--- src/rtl/mult_arbiter_pkg.sv ---
// Shared types for the multiplier arbiter: FSM states, multiplier mode encoding
// and a small index helper used by round-robin logic.
package mult_arbiter_pkg;

   typedef enum logic [1:0] {
      IDLE  = 2'd0,
      ISSUE = 2'd1,
      WAIT  = 2'd2,
      RESP  = 2'd3
   } arb_state_t;

   typedef enum logic [1:0] {
      MODE_UNSIGNED        = 2'b00,
      MODE_SIGNED_UNSIGNED = 2'b01,
      MODE_SIGNED          = 2'b10,
      MODE_UNSIGNED_SIGNED = 2'b11
   } mult_mode_t;

   // Increment an index and wrap it back to zero at n.
   function automatic int wrap_inc(input int idx, input int n);
      return (idx + 1 >= n) ? 0 : idx + 1;
   endfunction

endpackage

--- src/rtl/mult_arbiter_rr_pick.sv ---
// Combinational round-robin priority encoder: searches upward from the
// pointer, wrapping, and returns a one-hot grant plus its index.
module rr_pick
   import mult_arbiter_pkg::*;
#(
   parameter int NUM_REQ = 2,
   parameter int PW      = (NUM_REQ > 1) ? $clog2(NUM_REQ) : 1
) (
   input  logic [NUM_REQ-1:0] i_req,
   input  logic [PW-1:0]      i_ptr,
   output logic [NUM_REQ-1:0] o_grant,
   output logic [PW-1:0]      o_idx,
   output logic               o_valid
);

   logic [PW-1:0] w_cand;

   always_comb begin
      o_grant = '0;
      o_idx   = '0;
      o_valid = 1'b0;
      w_cand  = '0;
      for (int i = 0; i < NUM_REQ; i++) begin
         w_cand = PW'((int'(i_ptr) + i) % NUM_REQ);
         if (!o_valid && i_req[w_cand]) begin
            o_grant[w_cand] = 1'b1;
            o_idx           = w_cand;
            o_valid         = 1'b1;
         end
      end
   end

endmodule

--- src/rtl/mult_arbiter.sv ---
// Round-robin arbiter sharing one iterative multiplier between NUM_REQ requesters.
// Optional watchdog on the multiplier handshake: define MULT_ARB_TIMEOUT_EN.
module mult_arbiter
   import mult_arbiter_pkg::*;
#(
   parameter int WIDTH          = 8,
   parameter int NUM_REQ        = 2,
   parameter int TIMEOUT_CYCLES = 128
) (
   input  logic                            clk,
   input  logic                            reset,
   input  logic [NUM_REQ-1:0]              req,
   input  logic [NUM_REQ-1:0][1:0]         req_mode,
   input  logic [NUM_REQ-1:0][WIDTH-1:0]   req_multiplicand,
   input  logic [NUM_REQ-1:0][WIDTH-1:0]   req_multiplier,
   output logic [NUM_REQ-1:0]              ack,
   output logic [NUM_REQ-1:0]              resp_valid,
   output logic [WIDTH-1:0]                resp_result,
`ifdef MULT_ARB_TIMEOUT_EN
   output logic                            resp_err,
`endif
   output logic                            busy,
   output logic                            mul_start,
   output logic [1:0]                      mul_mode,
   output logic [WIDTH-1:0]                mul_multiplicand,
   output logic [WIDTH-1:0]                mul_multiplier,
   input  logic [WIDTH-1:0]                mul_result,
   input  logic                            mul_done
);

   localparam int PW = (NUM_REQ > 1) ? $clog2(NUM_REQ) : 1;

   if (NUM_REQ < 2 || NUM_REQ > 8 || TIMEOUT_CYCLES < 1) begin : g_bad_params
      $error("mult_arbiter: NUM_REQ must be 2..8 and TIMEOUT_CYCLES positive");
   end

   arb_state_t           r_state;
   arb_state_t           w_next_state;
   logic [NUM_REQ-1:0]   w_grant;
   logic [PW-1:0]        w_idx;
   logic                 w_pick_valid;
   logic                 w_timeout;

   logic [PW-1:0]        r_ptr;
   logic [PW-1:0]        r_idx;
   logic [NUM_REQ-1:0]   r_grant;
   logic [NUM_REQ-1:0]   r_ack;
   logic [NUM_REQ-1:0]   r_resp_valid;
   logic [WIDTH-1:0]     r_resp_result;
   logic                 r_busy;
   logic                 r_mul_start;
   mult_mode_t           r_mode;
   logic [WIDTH-1:0]     r_multiplicand;
   logic [WIDTH-1:0]     r_multiplier;

   rr_pick #(
      .NUM_REQ (NUM_REQ),
      .PW      (PW)
   ) u_rr_pick (
      .i_req   (req),
      .i_ptr   (r_ptr),
      .o_grant (w_grant),
      .o_idx   (w_idx),
      .o_valid (w_pick_valid)
   );

`ifdef MULT_ARB_TIMEOUT_EN
   localparam int CNT_W = ($clog2(TIMEOUT_CYCLES + 1) > 8) ? $clog2(TIMEOUT_CYCLES + 1) : 8;

   logic [CNT_W-1:0] r_wait_cnt;
   logic             r_err;

   // Fires on the WAIT cycle in which the count would reach TIMEOUT_CYCLES.
   assign w_timeout = (r_wait_cnt == CNT_W'(TIMEOUT_CYCLES - 1));

   always_ff @(posedge clk or negedge reset) begin
      if (!reset) begin
         r_wait_cnt <= '0;
      end else if (r_state == ISSUE) begin
         r_wait_cnt <= '0;
      end else if (r_state == WAIT) begin
         r_wait_cnt <= r_wait_cnt + 1'b1;
      end
   end

   assign resp_err = r_err;
`else
   assign w_timeout = 1'b0;
`endif

   always_ff @(posedge clk or negedge reset) begin
      if (!reset) begin
         r_state <= IDLE;
      end else begin
         r_state <= w_next_state;
      end
   end

   always_comb begin
      w_next_state = r_state;
      case (r_state)
         IDLE:    if (w_pick_valid) w_next_state = ISSUE;
         ISSUE:   w_next_state = WAIT;
         WAIT:    if (mul_done || w_timeout) w_next_state = RESP;
         RESP:    w_next_state = IDLE;
         default: w_next_state = IDLE;
      endcase
   end

   // Pulses default low each cycle; latched operands only change on a new grant.
   always_ff @(posedge clk or negedge reset) begin
      if (!reset) begin
         r_ptr          <= '0;
         r_idx          <= '0;
         r_grant        <= '0;
         r_ack          <= '0;
         r_resp_valid   <= '0;
         r_resp_result  <= '0;
         r_busy         <= 1'b0;
         r_mul_start    <= 1'b0;
         r_mode         <= MODE_UNSIGNED;
         r_multiplicand <= '0;
         r_multiplier   <= '0;
`ifdef MULT_ARB_TIMEOUT_EN
         r_err          <= 1'b0;
`endif
      end else begin
         r_ack        <= '0;
         r_resp_valid <= '0;
         r_mul_start  <= 1'b0;
         r_busy       <= (w_next_state != IDLE);
`ifdef MULT_ARB_TIMEOUT_EN
         r_err        <= 1'b0;
`endif
         case (r_state)
            IDLE: begin
               if (w_pick_valid) begin
                  r_grant        <= w_grant;
                  r_idx          <= w_idx;
                  r_mode         <= mult_mode_t'(req_mode[w_idx]);
                  r_multiplicand <= req_multiplicand[w_idx];
                  r_multiplier   <= req_multiplier[w_idx];
                  r_ack          <= w_grant;
                  r_mul_start    <= 1'b1;
               end
            end
            WAIT: begin
               if (mul_done) begin
                  r_resp_result <= mul_result;
                  r_resp_valid  <= r_grant;
               end else if (w_timeout) begin
                  r_resp_result <= '0;
                  r_resp_valid  <= r_grant;
`ifdef MULT_ARB_TIMEOUT_EN
                  r_err         <= 1'b1;
`endif
               end
            end
            RESP: begin
               r_ptr <= PW'(wrap_inc(int'(r_idx), NUM_REQ));
            end
            default: begin
            end
         endcase
      end
   end

   assign ack              = r_ack;
   assign resp_valid       = r_resp_valid;
   assign resp_result      = r_resp_result;
   assign busy             = r_busy;
   assign mul_start        = r_mul_start;
   assign mul_mode         = r_mode;
   assign mul_multiplicand = r_multiplicand;
   assign mul_multiplier   = r_multiplier;

endmodule

--- config.mk ---
export PLATFORM = ihp-sg13g2
export DESIGN_NAME = mult_arbiter
export DESIGN_NICKNAME = d
export VERILOG_FILES = /design/src/rtl/mult_arbiter_pkg.sv /design/src/rtl/mult_arbiter_rr_pick.sv /design/src/rtl/mult_arbiter.sv
export SDC_FILE = /design/constraint.sdc
export NUM_CORES = 1
export LEC_CHECK = 0
export BUFFER_PORTS_ARGS = -buffer_cell sg13g2_buf_4
export CAP_MARGIN = 20
export CORE_ASPECT_RATIO = 2
export CORE_MARGIN = 20
export CORE_UTILIZATION = 25
export CTS_BUF_LIST = sg13g2_buf_4 sg13g2_buf_8 sg13g2_buf_16
export CTS_CLUSTER_DIAMETER = 200
export DETAILED_ROUTE_END_ITERATION = 12
export GPL_TIMING_DRIVEN = 0
export REMOVE_ABC_BUFFERS = 1
export SYNTH_ARGS = -nofsm -noshare
export SYNTH_HDL_FRONTEND = slang
export SYNTH_SLANG_ARGS = --single-unit
--- constraint.sdc ---
create_clock -name clk -period 1.3 [get_ports clk]
set_clock_uncertainty 0.2 [all_clocks]
set_input_delay 0.13 -clock clk [delete_from_list [all_inputs] [get_ports clk]]
set_output_delay 0.13 -clock clk [all_outputs]
set_load 0.02 [all_outputs]
==> results of run 1 <==
worst max-delay path by stage:
stage	end	start
after floorplan	mul_mode[0]	r_ptr
after global placement	mul_multiplier[0]	req[0]
after detailed placement	mul_multiplier[1]	req[1]
after CTS	r_grant[0]	r_state[0]
after global routing	mul_multiplier[0]	r_ptr
final	resp_result[0]	mul_done
state kept, by name, indices dropped and copies added, names as in the netlist:
signal / flops
r_state: 2
mul_multiplier: 8
r_grant: 1
ack: 2
resp_result: 8
r_idx: 1
mul_start: 1
resp_valid: 2
busy: 1
mul_mode: 2
mul_multiplicand: 8
r_ptr: 1
synthesized netlist by cell type (2+ instances only):
cell       n  area share [%]
buf_2      3            0.81
and3_1     2            0.76
buf_8      5             3.5
a221oi_1  18             7.8
o21ai_1   19             5.1
a22oi_1   18             5.8
or2_1      2            0.54
inv_1     19             3.1
and2_1    19             5.1
mux2_1     8             4.3
dfrbpq_1  37              54
buf_4      4             1.7
a21o_1     2            0.76
nor3_2     2            0.98
nand2_1    5             1.1
buf_1      2            0.43
metrics by stage:
step / cell area, µm² / setup slack (ns) / TNS, ns
detailed placement: 4480 / -0.448 / -6.24
finish: 5170 / 0.0629 / 0
global placement: 4250 / -0.253 / -5.10
CTS: 5160 / 0.0295 / 0
floorplan: 3090 / 0.144 / 0
global route: 5170 / 0.00226 / 0
worst register-to-register path, stage by stage, from the launching register on:
cell      delay, ns
dfrbpq_1       0.22
or2_1          0.13
buf_1          0.15
buf_2          0.17
a221oi_1       0.13
a22oi_1        0.09
routing by layer:
layer	GRT usage (%)	wire length [µm]	up-vias
Metal1	-	-	923
Metal2	13.4	5060	796
Metal3	9.52	4730	10
Metal4	0	91	0
Metal5	0	0	-
repair_timing:
| action | in CTS | in global routing |
|---|---|---|
| setup buffers | 0 | 0 |
| gates resized for setup | 3 | 7 |
| endpoints found under the setup margin | 19 | 17 |
| endpoints found under the hold margin | 29 | 0 |
| hold buffers | 27 | 0 |
where the power goes:
group,switching [µW],total (µW),internal (µW)
combinational,919,1830,910
clock,312,827,514
sequential,196,2460,2270
cell families after synthesis:
logic type	after synthesis	synth area share, %
buf+inv	36	11.5
compound gates	57	19.5
mux	8	4.33
xor+xnor	1	0.433
flops	37	54.1
simple gates	35	10.1
placed cells by master, fill, tap and decap left out:
master and count:
a21o_1 2, a221oi_1 18, a22oi_1 18, and2_1 19
and3_1 2, buf_1 23, buf_2 7, buf_4 80
buf_8 10, dfrbpq_1 37, dlygate4sd3_1 27, inv_1 22
inv_2 1, inv_4 1, mux2_1 8, nand2_1 5
nand2b_1 1, nand2b_2 1, nor2_1 1, nor2b_1 1
nor2b_2 1, nor3_2 2, o21ai_1 19, or2_1 2
xor2_1 1
area by class of cell:
class / count / area, µm²
Fill cell: 827 / 7780
Timing Repair Buffer: 138 / 1860
Sequential cell: 37 / 1810
Multi-Input combinational cell: 101 / 1150
Clock buffer: 9 / 212
Inverter: 21 / 122
Clock inverter: 3 / 16.3
==> flow_metrics.env, run 1 <==
export IMPL_synth_flop_cell="dfrbpq_1"
export IMPL_die_area_um2=24800
export IMPL_power_leakage_uw=0.526
export IMPL_wl_per_cell_um=32.0
export IMPL_finalSetupViolations=0
export IMPL_drc=0
export IMPL_antenna_found_initial=0
export IMPL_numCtsBuffers=9
export IMPL_required_ns=1.15
export IMPL_htreeDepth=3
export IMPL_avgSynthCellArea_um2=19.2
export IMPL_p_total_uw=5120
export IMPL_hold_viol_final=0
export IMPL_synthesis_area_um2=3350
export IMPL_worst_ep_arrival_time_ns=1.09
export IMPL_ys_seq_area_share_pct=54.1
export IMPL_r2r_end="mul_multiplier[1]"
export IMPL_grt_max_degree=9
export IMPL_worstRegToRegCells=5
export IMPL_path_max_fanout=8
export IMPL_ir_drop_uv=4540
export IMPL_fin_crit_ns=1.24
export IMPL_firstDrtPassIters=4
export IMPL_viasPerCell=5.60
export IMPL_worst_hold_path_type="input pin to async pin"
export IMPL_p_per_area_nw_per_um2=990
export IMPL_final_util_pct=39.9
export IMPL_maxSlewViolCount=0
export IMPL_ys_warnings_count=1
export IMPL_grt_pass1_wl_um=14600
export IMPL_syn2layout_area_growth_pct=54.4
export IMPL_drv_fanout=0
export IMPL_diodes=0
export IMPL_synth_ff_latch_count=37
export IMPL_fp_row_count=42
export IMPL_rsz0062_at_grt="no"
export IMPL_drt_total_wl_um=9880
export IMPL_insertion_delay_ns=0.17
export IMPL_fin_crit_sh_pct=95.2
export IMPL_r2r_start="r_state[0]"
export IMPL_final_cells=309
export IMPL_status="finished, final reports clean"
export IMPL_worst_setup_path_start_kind="input pin"
export IMPL_crit_chain="dlygate4sd3_1, buf_4, nand2_1, buf_1, mux2_1"
export IMPL_grt_ovfl_total=0
export IMPL_crit_buf_inv=3
export IMPL_cts_buffer_depth=2
export IMPL_root_buffer="buf_8"
export IMPL_drt_iter0_drc=92
export IMPL_max_slew_margin_pct=90.1
export IMPL_tightest_slew_ns=0.248
export IMPL_max_stage_delay_ns=0.38
export IMPL_cp_top_family="buffers and inverters"
export IMPL_drive_gt1_share_pct=33.3
export IMPL_cts_tree="built"
export IMPL_initial_utilization_pct=25.9
export IMPL_final_nets=357
export IMPL_taps=0
export IMPL_critical_path_class="input pin to flop"
export IMPL_die_w_um=122
export IMPL_place_congestion=0.530
export IMPL_slowest_stage="dlygate4sd3_1"
export IMPL_io_pins=81
export IMPL_dp_cells=271
export IMPL_clock_sinks=37
export IMPL_synthCells=174
export IMPL_fmax_ghz=0.808
export IMPL_io_buffers=80
export IMPL_grt_pass1_vias=1959
export IMPL_maxCapViolations=0
export IMPL_grt_usage_pct=5.64
export IMPL_final_antenna_net_count=0
export IMPL_coreArea_um2=13000
export IMPL_vias=1729
export IMPL_cp_end_kind="flop"
export IMPL_reg2reg_slack_ns=0.08
export IMPL_whs_ns=0.0662
export IMPL_worst_path_stages=5
export IMPL_die_y_um=204
export IMPL_yosysUniqueCellTypes=25
export IMPL_clk_pin_slew_worst_paths_ns=0.03
export IMPL_dpl_hpwl_um=7670
Note: power is estimated with default switching activity, not from simulation.
==> run 2: changes to the inputs <==
PLACE_DENSITY = 0.56   (was default)
==> run 2 against run 1 <==
  * Flip-flop and latch count unchanged
  * Setup slack better by 0.0036 ns
  * Hold slack better by 0.0036 ns
  * Total power down 0.14%
  * Count of clock-buffer cells in the layout unchanged
  * Clock power up 1%
  * Largest cell class unchanged
==> flow_metrics.env, run 2 (synthesized netlist as in run 1, its figures left out) <==
export IMPL_status="finished, final reports clean"
export IMPL_hp_start="req_mode[2]"
export IMPL_layout_commonest_cell="buf_4"
export IMPL_max_slew_margin_pct=90.0
export IMPL_viasPerCell=5.64
export IMPL_fin_crit_ns=1.23
export IMPL_use_metal3_pct=9.10
export IMPL_fp_row_count=42
export IMPL_grt_pass1_vias=1909
export IMPL_r2r_end="mul_multiplier[6]"
export IMPL_layout_common_cells="buf_4, dfrbpq_1, dlygate4sd3_1"
export IMPL_metal2_usage_pct=14.8
export IMPL_final_nets=356
export IMPL_p_total_uw=5110
export IMPL_grt_pass1_wl_um=15000
export IMPL_final_cells=308
export IMPL_cts_buffer_depth=2
export IMPL_wl_metal4_um=173
export IMPL_final_antenna_net_count=0
export IMPL_maxSlewViolCount=0
export IMPL_maxCapViolations=0
export IMPL_die_area_um2=24800
export IMPL_tns_ns=0
export IMPL_io_buffers=80
export IMPL_critical_path_class="flop to flop"
export IMPL_numCtsBuffers=9
export IMPL_crit_end="mul_multiplier[6]"
export IMPL_drive_gt1_share_pct=34.7
export IMPL_initial_utilization_pct=25.9
export IMPL_worst_hold_path_type="input pin to flop"
export IMPL_final_seq_area_um2=1810
export IMPL_coreArea_um2=13000
export IMPL_worst_ep_arrival_time_ns=1.08
export IMPL_clk_pin_slew_worst_paths_ns=0.03
export IMPL_drt_iter0_drc=86
export IMPL_tightest_slew_ns=0.251
export IMPL_fmax_ghz=0.811
export IMPL_grt_ovfl_total=0
export IMPL_vias=1736
export IMPL_metal2_length_um=5450
export IMPL_p_per_area_nw_per_um2=987
export IMPL_place_congestion=0.534
export IMPL_multi_input_area_um2=1150
export IMPL_dp_cells=271
export IMPL_rsz0062_at_grt="no"
export IMPL_worst_setup_path_start_kind="flop"
export IMPL_reg2reg_slack_ns=0.07
export IMPL_hold_viol_final=0
export IMPL_cts_tree="built"
export IMPL_fin_crit_sh_pct=94.9
export IMPL_drt_total_wl_um=10100
export IMPL_grt_use_metal4_pct=0.221
export IMPL_wl_per_cell_um=32.8
export IMPL_whs_ns=0.0698
export IMPL_firstDrtPassIters=4
export IMPL_cp_end_kind="flop"
export IMPL_syn2layout_area_growth_pct=54.6
export IMPL_drc=0
export IMPL_dpl_hpwl_um=7750
export IMPL_clock_sinks=37
export IMPL_insertion_delay_ns=0.17
export IMPL_fill_cells=825
export IMPL_path_max_fanout=8
export IMPL_taps=0
export IMPL_root_buffer="buf_8"
export IMPL_worstRegToRegCells=5
export IMPL_die_w_um=122
export IMPL_required_ns=1.14
export IMPL_grt_max_degree=9
export IMPL_busiest_layer="Metal2"
export IMPL_power_leakage_uw=0.527
export IMPL_grt_usage_pct=5.89
export IMPL_antenna_found_initial=0
export IMPL_final_util_pct=40.0
export IMPL_die_y_um=204
export IMPL_dr_wl_metal3_um=4490
export IMPL_r2r_start="r_ptr"
export IMPL_cp_startpoint="r_ptr"
export IMPL_io_pins=81
export IMPL_ir_drop_uv=8930
export IMPL_diodes=0
export IMPL_drv_fanout=0
export IMPL_finalSetupViolations=0
export IMPL_htreeDepth=3
run 2: changes by cell type in the layout (fill, tap and decap cells not counted), sizes merged:
cell,delta
buf,-1
run 2: how the worst min path moves through the flow:
stage,to,depth (start not counted)
6_report,mul_mode[0],4
5_1_grt,mul_multiplicand[2],4
4_1_cts,mul_mode[0],4
3_5_place_dp,resp_valid[0],1
3_3_place_gp,resp_valid[0],1
2_1_floorplan,resp_valid[0],1
run 2: timing repair:
item / 4_1_cts / 5_1_grt
gates resized for setup: 9 / 7
setup buffers: 0 / 0
setup endpoints to repair: 24 / 17
hold endpoints to repair: 29 / 0
hold buffers: 27 / 0
run 2: through the flow:
step                      cell area (µm²)  worst slack, ns
after CTS                            5160          0.00185
after global routing                 5180          0.00582
final                                5180           0.0666
after floorplan                      3090            0.144
after detailed placement             4480           -0.568
after global placement               4250           -0.356
run 2: layout make-up:
| class | instances | area share [%] |
|---|---|---|
| inverter | 21 | 2.35 |
| timing repair buffer | 137 | 36.0 |
| clock inverter | 3 | 0.315 |
| multi-input combinational | 101 | 22.2 |
| clock buffer | 9 | 4.10 |
| sequential | 37 | 35.0 |
run 2: metal layers:
metal | vias up | part of all wire, %
Metal1 | 919 | -
Metal2 | 789 | 54
Metal3 | 28 | 44
Metal4 | 0 | 1.7
Metal5 | - | 0
run 2: power by group:
part / total (µW) / switching [µW] / internal, µW
registers: 2450 / 186 / 2270
logic: 1820 / 911 / 913
clock network: 835 / 320 / 514
run 2: worst max-delay path, stage by stage (launching register included):
cell	delay [ns]
dfrbpq_1	0.19
nor2b_1	0.08
buf_1	0.19
buf_1	0.25
o21ai_1	0.10
a22oi_1	0.09
==> run 3: changes to the inputs <==
CELL_PAD_IN_SITES_DETAIL_PLACEMENT = 1   (was default)
CELL_PAD_IN_SITES_GLOBAL_PLACEMENT = 1   (was default)
PLACE_DENSITY = 0.66   (was 0.56)
==> run 3 against run 2 <==
  * Maximum frequency up 1.6%
  * Critical path depth unchanged
  * Critical path type is now input pin to flop
  * Highest routed layer unchanged
  * Clock power up 0.6%
  * Critical endpoint is now resp_result[1]
==> flow_metrics.env, run 3 (synthesized netlist as in run 1, its figures left out) <==
export IMPL_grt_pass1_vias=1989
export IMPL_final_antenna_net_count=0
export IMPL_layout_commonest_cell="buf_4"
export IMPL_cp_end_kind="flop"
export IMPL_io_buffers=80
export IMPL_coreArea_um2=13000
export IMPL_wl_metal4_um=278
export IMPL_worst_setup_path_start_kind="input pin"
export IMPL_status="finished, final reports clean"
export IMPL_drc=0
export IMPL_viasPerCell=5.75
export IMPL_drive_gt1_share_pct=34.4
export IMPL_drt_iter0_drc=113
export IMPL_cts_tree="built"
export IMPL_worstRegToRegCells=5
export IMPL_drv_fanout=0
export IMPL_path_max_fanout=8
export IMPL_clock_sinks=37
export IMPL_required_ns=1.15
export IMPL_diodes=0
export IMPL_drt_total_wl_um=10400
export IMPL_grt_ovfl_total=0
export IMPL_htreeDepth=3
export IMPL_finalSetupViolations=0
export IMPL_max_slew_margin_pct=90.1
export IMPL_hold_path_depth=4
export IMPL_grt_usage_pct=6.05
export IMPL_p_comb_share_pct=36.0
export IMPL_max_stage_delay_ns=0.37
export IMPL_io_pins=81
export IMPL_seq_power_share_pct=47.7
export IMPL_final_nets=356
export IMPL_place_congestion=0.513
export IMPL_fmax_ghz=0.824
export IMPL_dr_wl_metal3_um=4500
export IMPL_swShare_pct=27.9
export IMPL_crit_chain="dlygate4sd3_1, buf_4, nand2_1, buf_1, mux2_1"
export IMPL_final_util_pct=39.9
export IMPL_fill_cells=894
export IMPL_rsz0062_at_grt="no"
export IMPL_die_w_um=122
export IMPL_slowest_stage="dlygate4sd3_1"
export IMPL_p_sw_uw=1440
export IMPL_fin_crit_sh_pct=93.3
export IMPL_cts_buffer_depth=2
export IMPL_wl_per_cell_um=33.8
export IMPL_hold_viol_final=0
export IMPL_ir_drop_uv=5550
export IMPL_initial_utilization_pct=25.9
export IMPL_syn2layout_area_growth_pct=54.4
export IMPL_tightest_slew_ns=0.249
export IMPL_grt_pass1_wl_um=15600
export IMPL_p_per_area_nw_per_um2=995
export IMPL_maxCapViolations=0
export IMPL_root_buffer="buf_8"
export IMPL_firstDrtPassIters=4
export IMPL_power_leakage_uw=0.508
export IMPL_fp_row_count=42
export IMPL_grt_max_degree=9
export IMPL_p_int_uw=3710
export IMPL_antenna_found_initial=0
export IMPL_worst_ep_arrival_time_ns=1.07
export IMPL_fin_crit_ns=1.21
export IMPL_die_area_um2=24800
export IMPL_critical_path_class="input pin to flop"
export IMPL_clkPwrFrac_pct=16.3
export IMPL_numCtsBuffers=9
export IMPL_p_total_uw=5150
export IMPL_die_y_um=204
export IMPL_dpl_hpwl_um=7920
export IMPL_taps=0
export IMPL_maxSlewViolCount=0
export IMPL_post_cts_setup_buffers=0
export IMPL_metal2_length_um=5630
export IMPL_clk_pin_slew_worst_paths_ns=0.03
export IMPL_insertion_delay_ns=0.17
export IMPL_layout_common_cells="buf_4, dfrbpq_1, dlygate4sd3_1"
export IMPL_vias=1771
export IMPL_worst_hold_path_type="input pin to flop"
-- run 3: cell count changes in the layout (fill, tap and decap cells not counted) --
cell | previous run | this run
buf_4 | 84 | 83
buf_1 | 18 | 19
-- run 3: critical path, delay by kind of cell --
kind / cells / cell delay (ns)
buffers and inverters: 3 / 0.68
muxes: 1 / 0.22
and+or+nand+nor: 1 / 0.04
-- run 3: final timing paths --
kind / startpoint / to / slack (ns)
setup reg to reg: r_ptr / mul_mode[0] / 0.09
hold / removal: req_multiplicand[8] / mul_multiplicand[0] / 0.07
min in group asynchronous: reset / resp_result[4] / 0.11
hold reg to reg: r_grant[0] / resp_valid[0] / 0.08
max in group asynchronous: reset / mul_mode[0] / 0.20
setup / recovery: mul_done / resp_result[1] / 0.09
-- run 3: routing by layer --
metal / up-vias / part of all wire, % / track usage [%]
Metal3: 25 / 43 / 9.00
Metal2: 823 / 54 / 15.8
Metal4: 0 / 2.7 / 0.0369
Metal5: - / 0 / 0
Metal1: 923 / - / -
-- run 3: final cells by class --
type / instances / area (µm²) / share of cell area [%]
Clock buffer: 9 / 212 / 4.11
Multi-Input combinational cell: 101 / 1150 / 22.3
Clock inverter: 3 / 16.3 / 0.316
Sequential cell: 37 / 1810 / 35.1
Inverter: 21 / 122 / 2.35
Timing Repair Buffer: 137 / 1860 / 35.9
-- run 3: power groups by stage --
stage | combinational [µW] | clock, µW | sequential, µW
2_1_floorplan | 574 | 0 | 2680
3_3_place_gp | 1660 | 0 | 2460
3_5_place_dp | 1800 | 0 | 2460
4_1_cts | 1870 | 867 | 2460
5_1_grt | 2020 | 911 | 2500
6_report | 1850 | 840 | 2450
-- run 3: through the flow --
stage                     hold slack, ns  setup WS [ns]  cells  setup TNS (ns)  area, µm²
after floorplan                   0.0205          0.144    159               0       3090
after global placement            0.0722         -0.333    239           -7.09       4250
after detailed placement          0.0716         -0.390    270           -7.28       4470
after CTS                         0.0635         0.0272    308               0       5150
after global routing              0.0744        0.00611    308               0       5170
final                             0.0699         0.0865    308               0       5170
-- run 3: what timing repair did --
action,CTS,global route
setup endpoints to repair,22,17
gates resized for setup,8,6
hold endpoints to repair,29,0
hold buffers,27,0
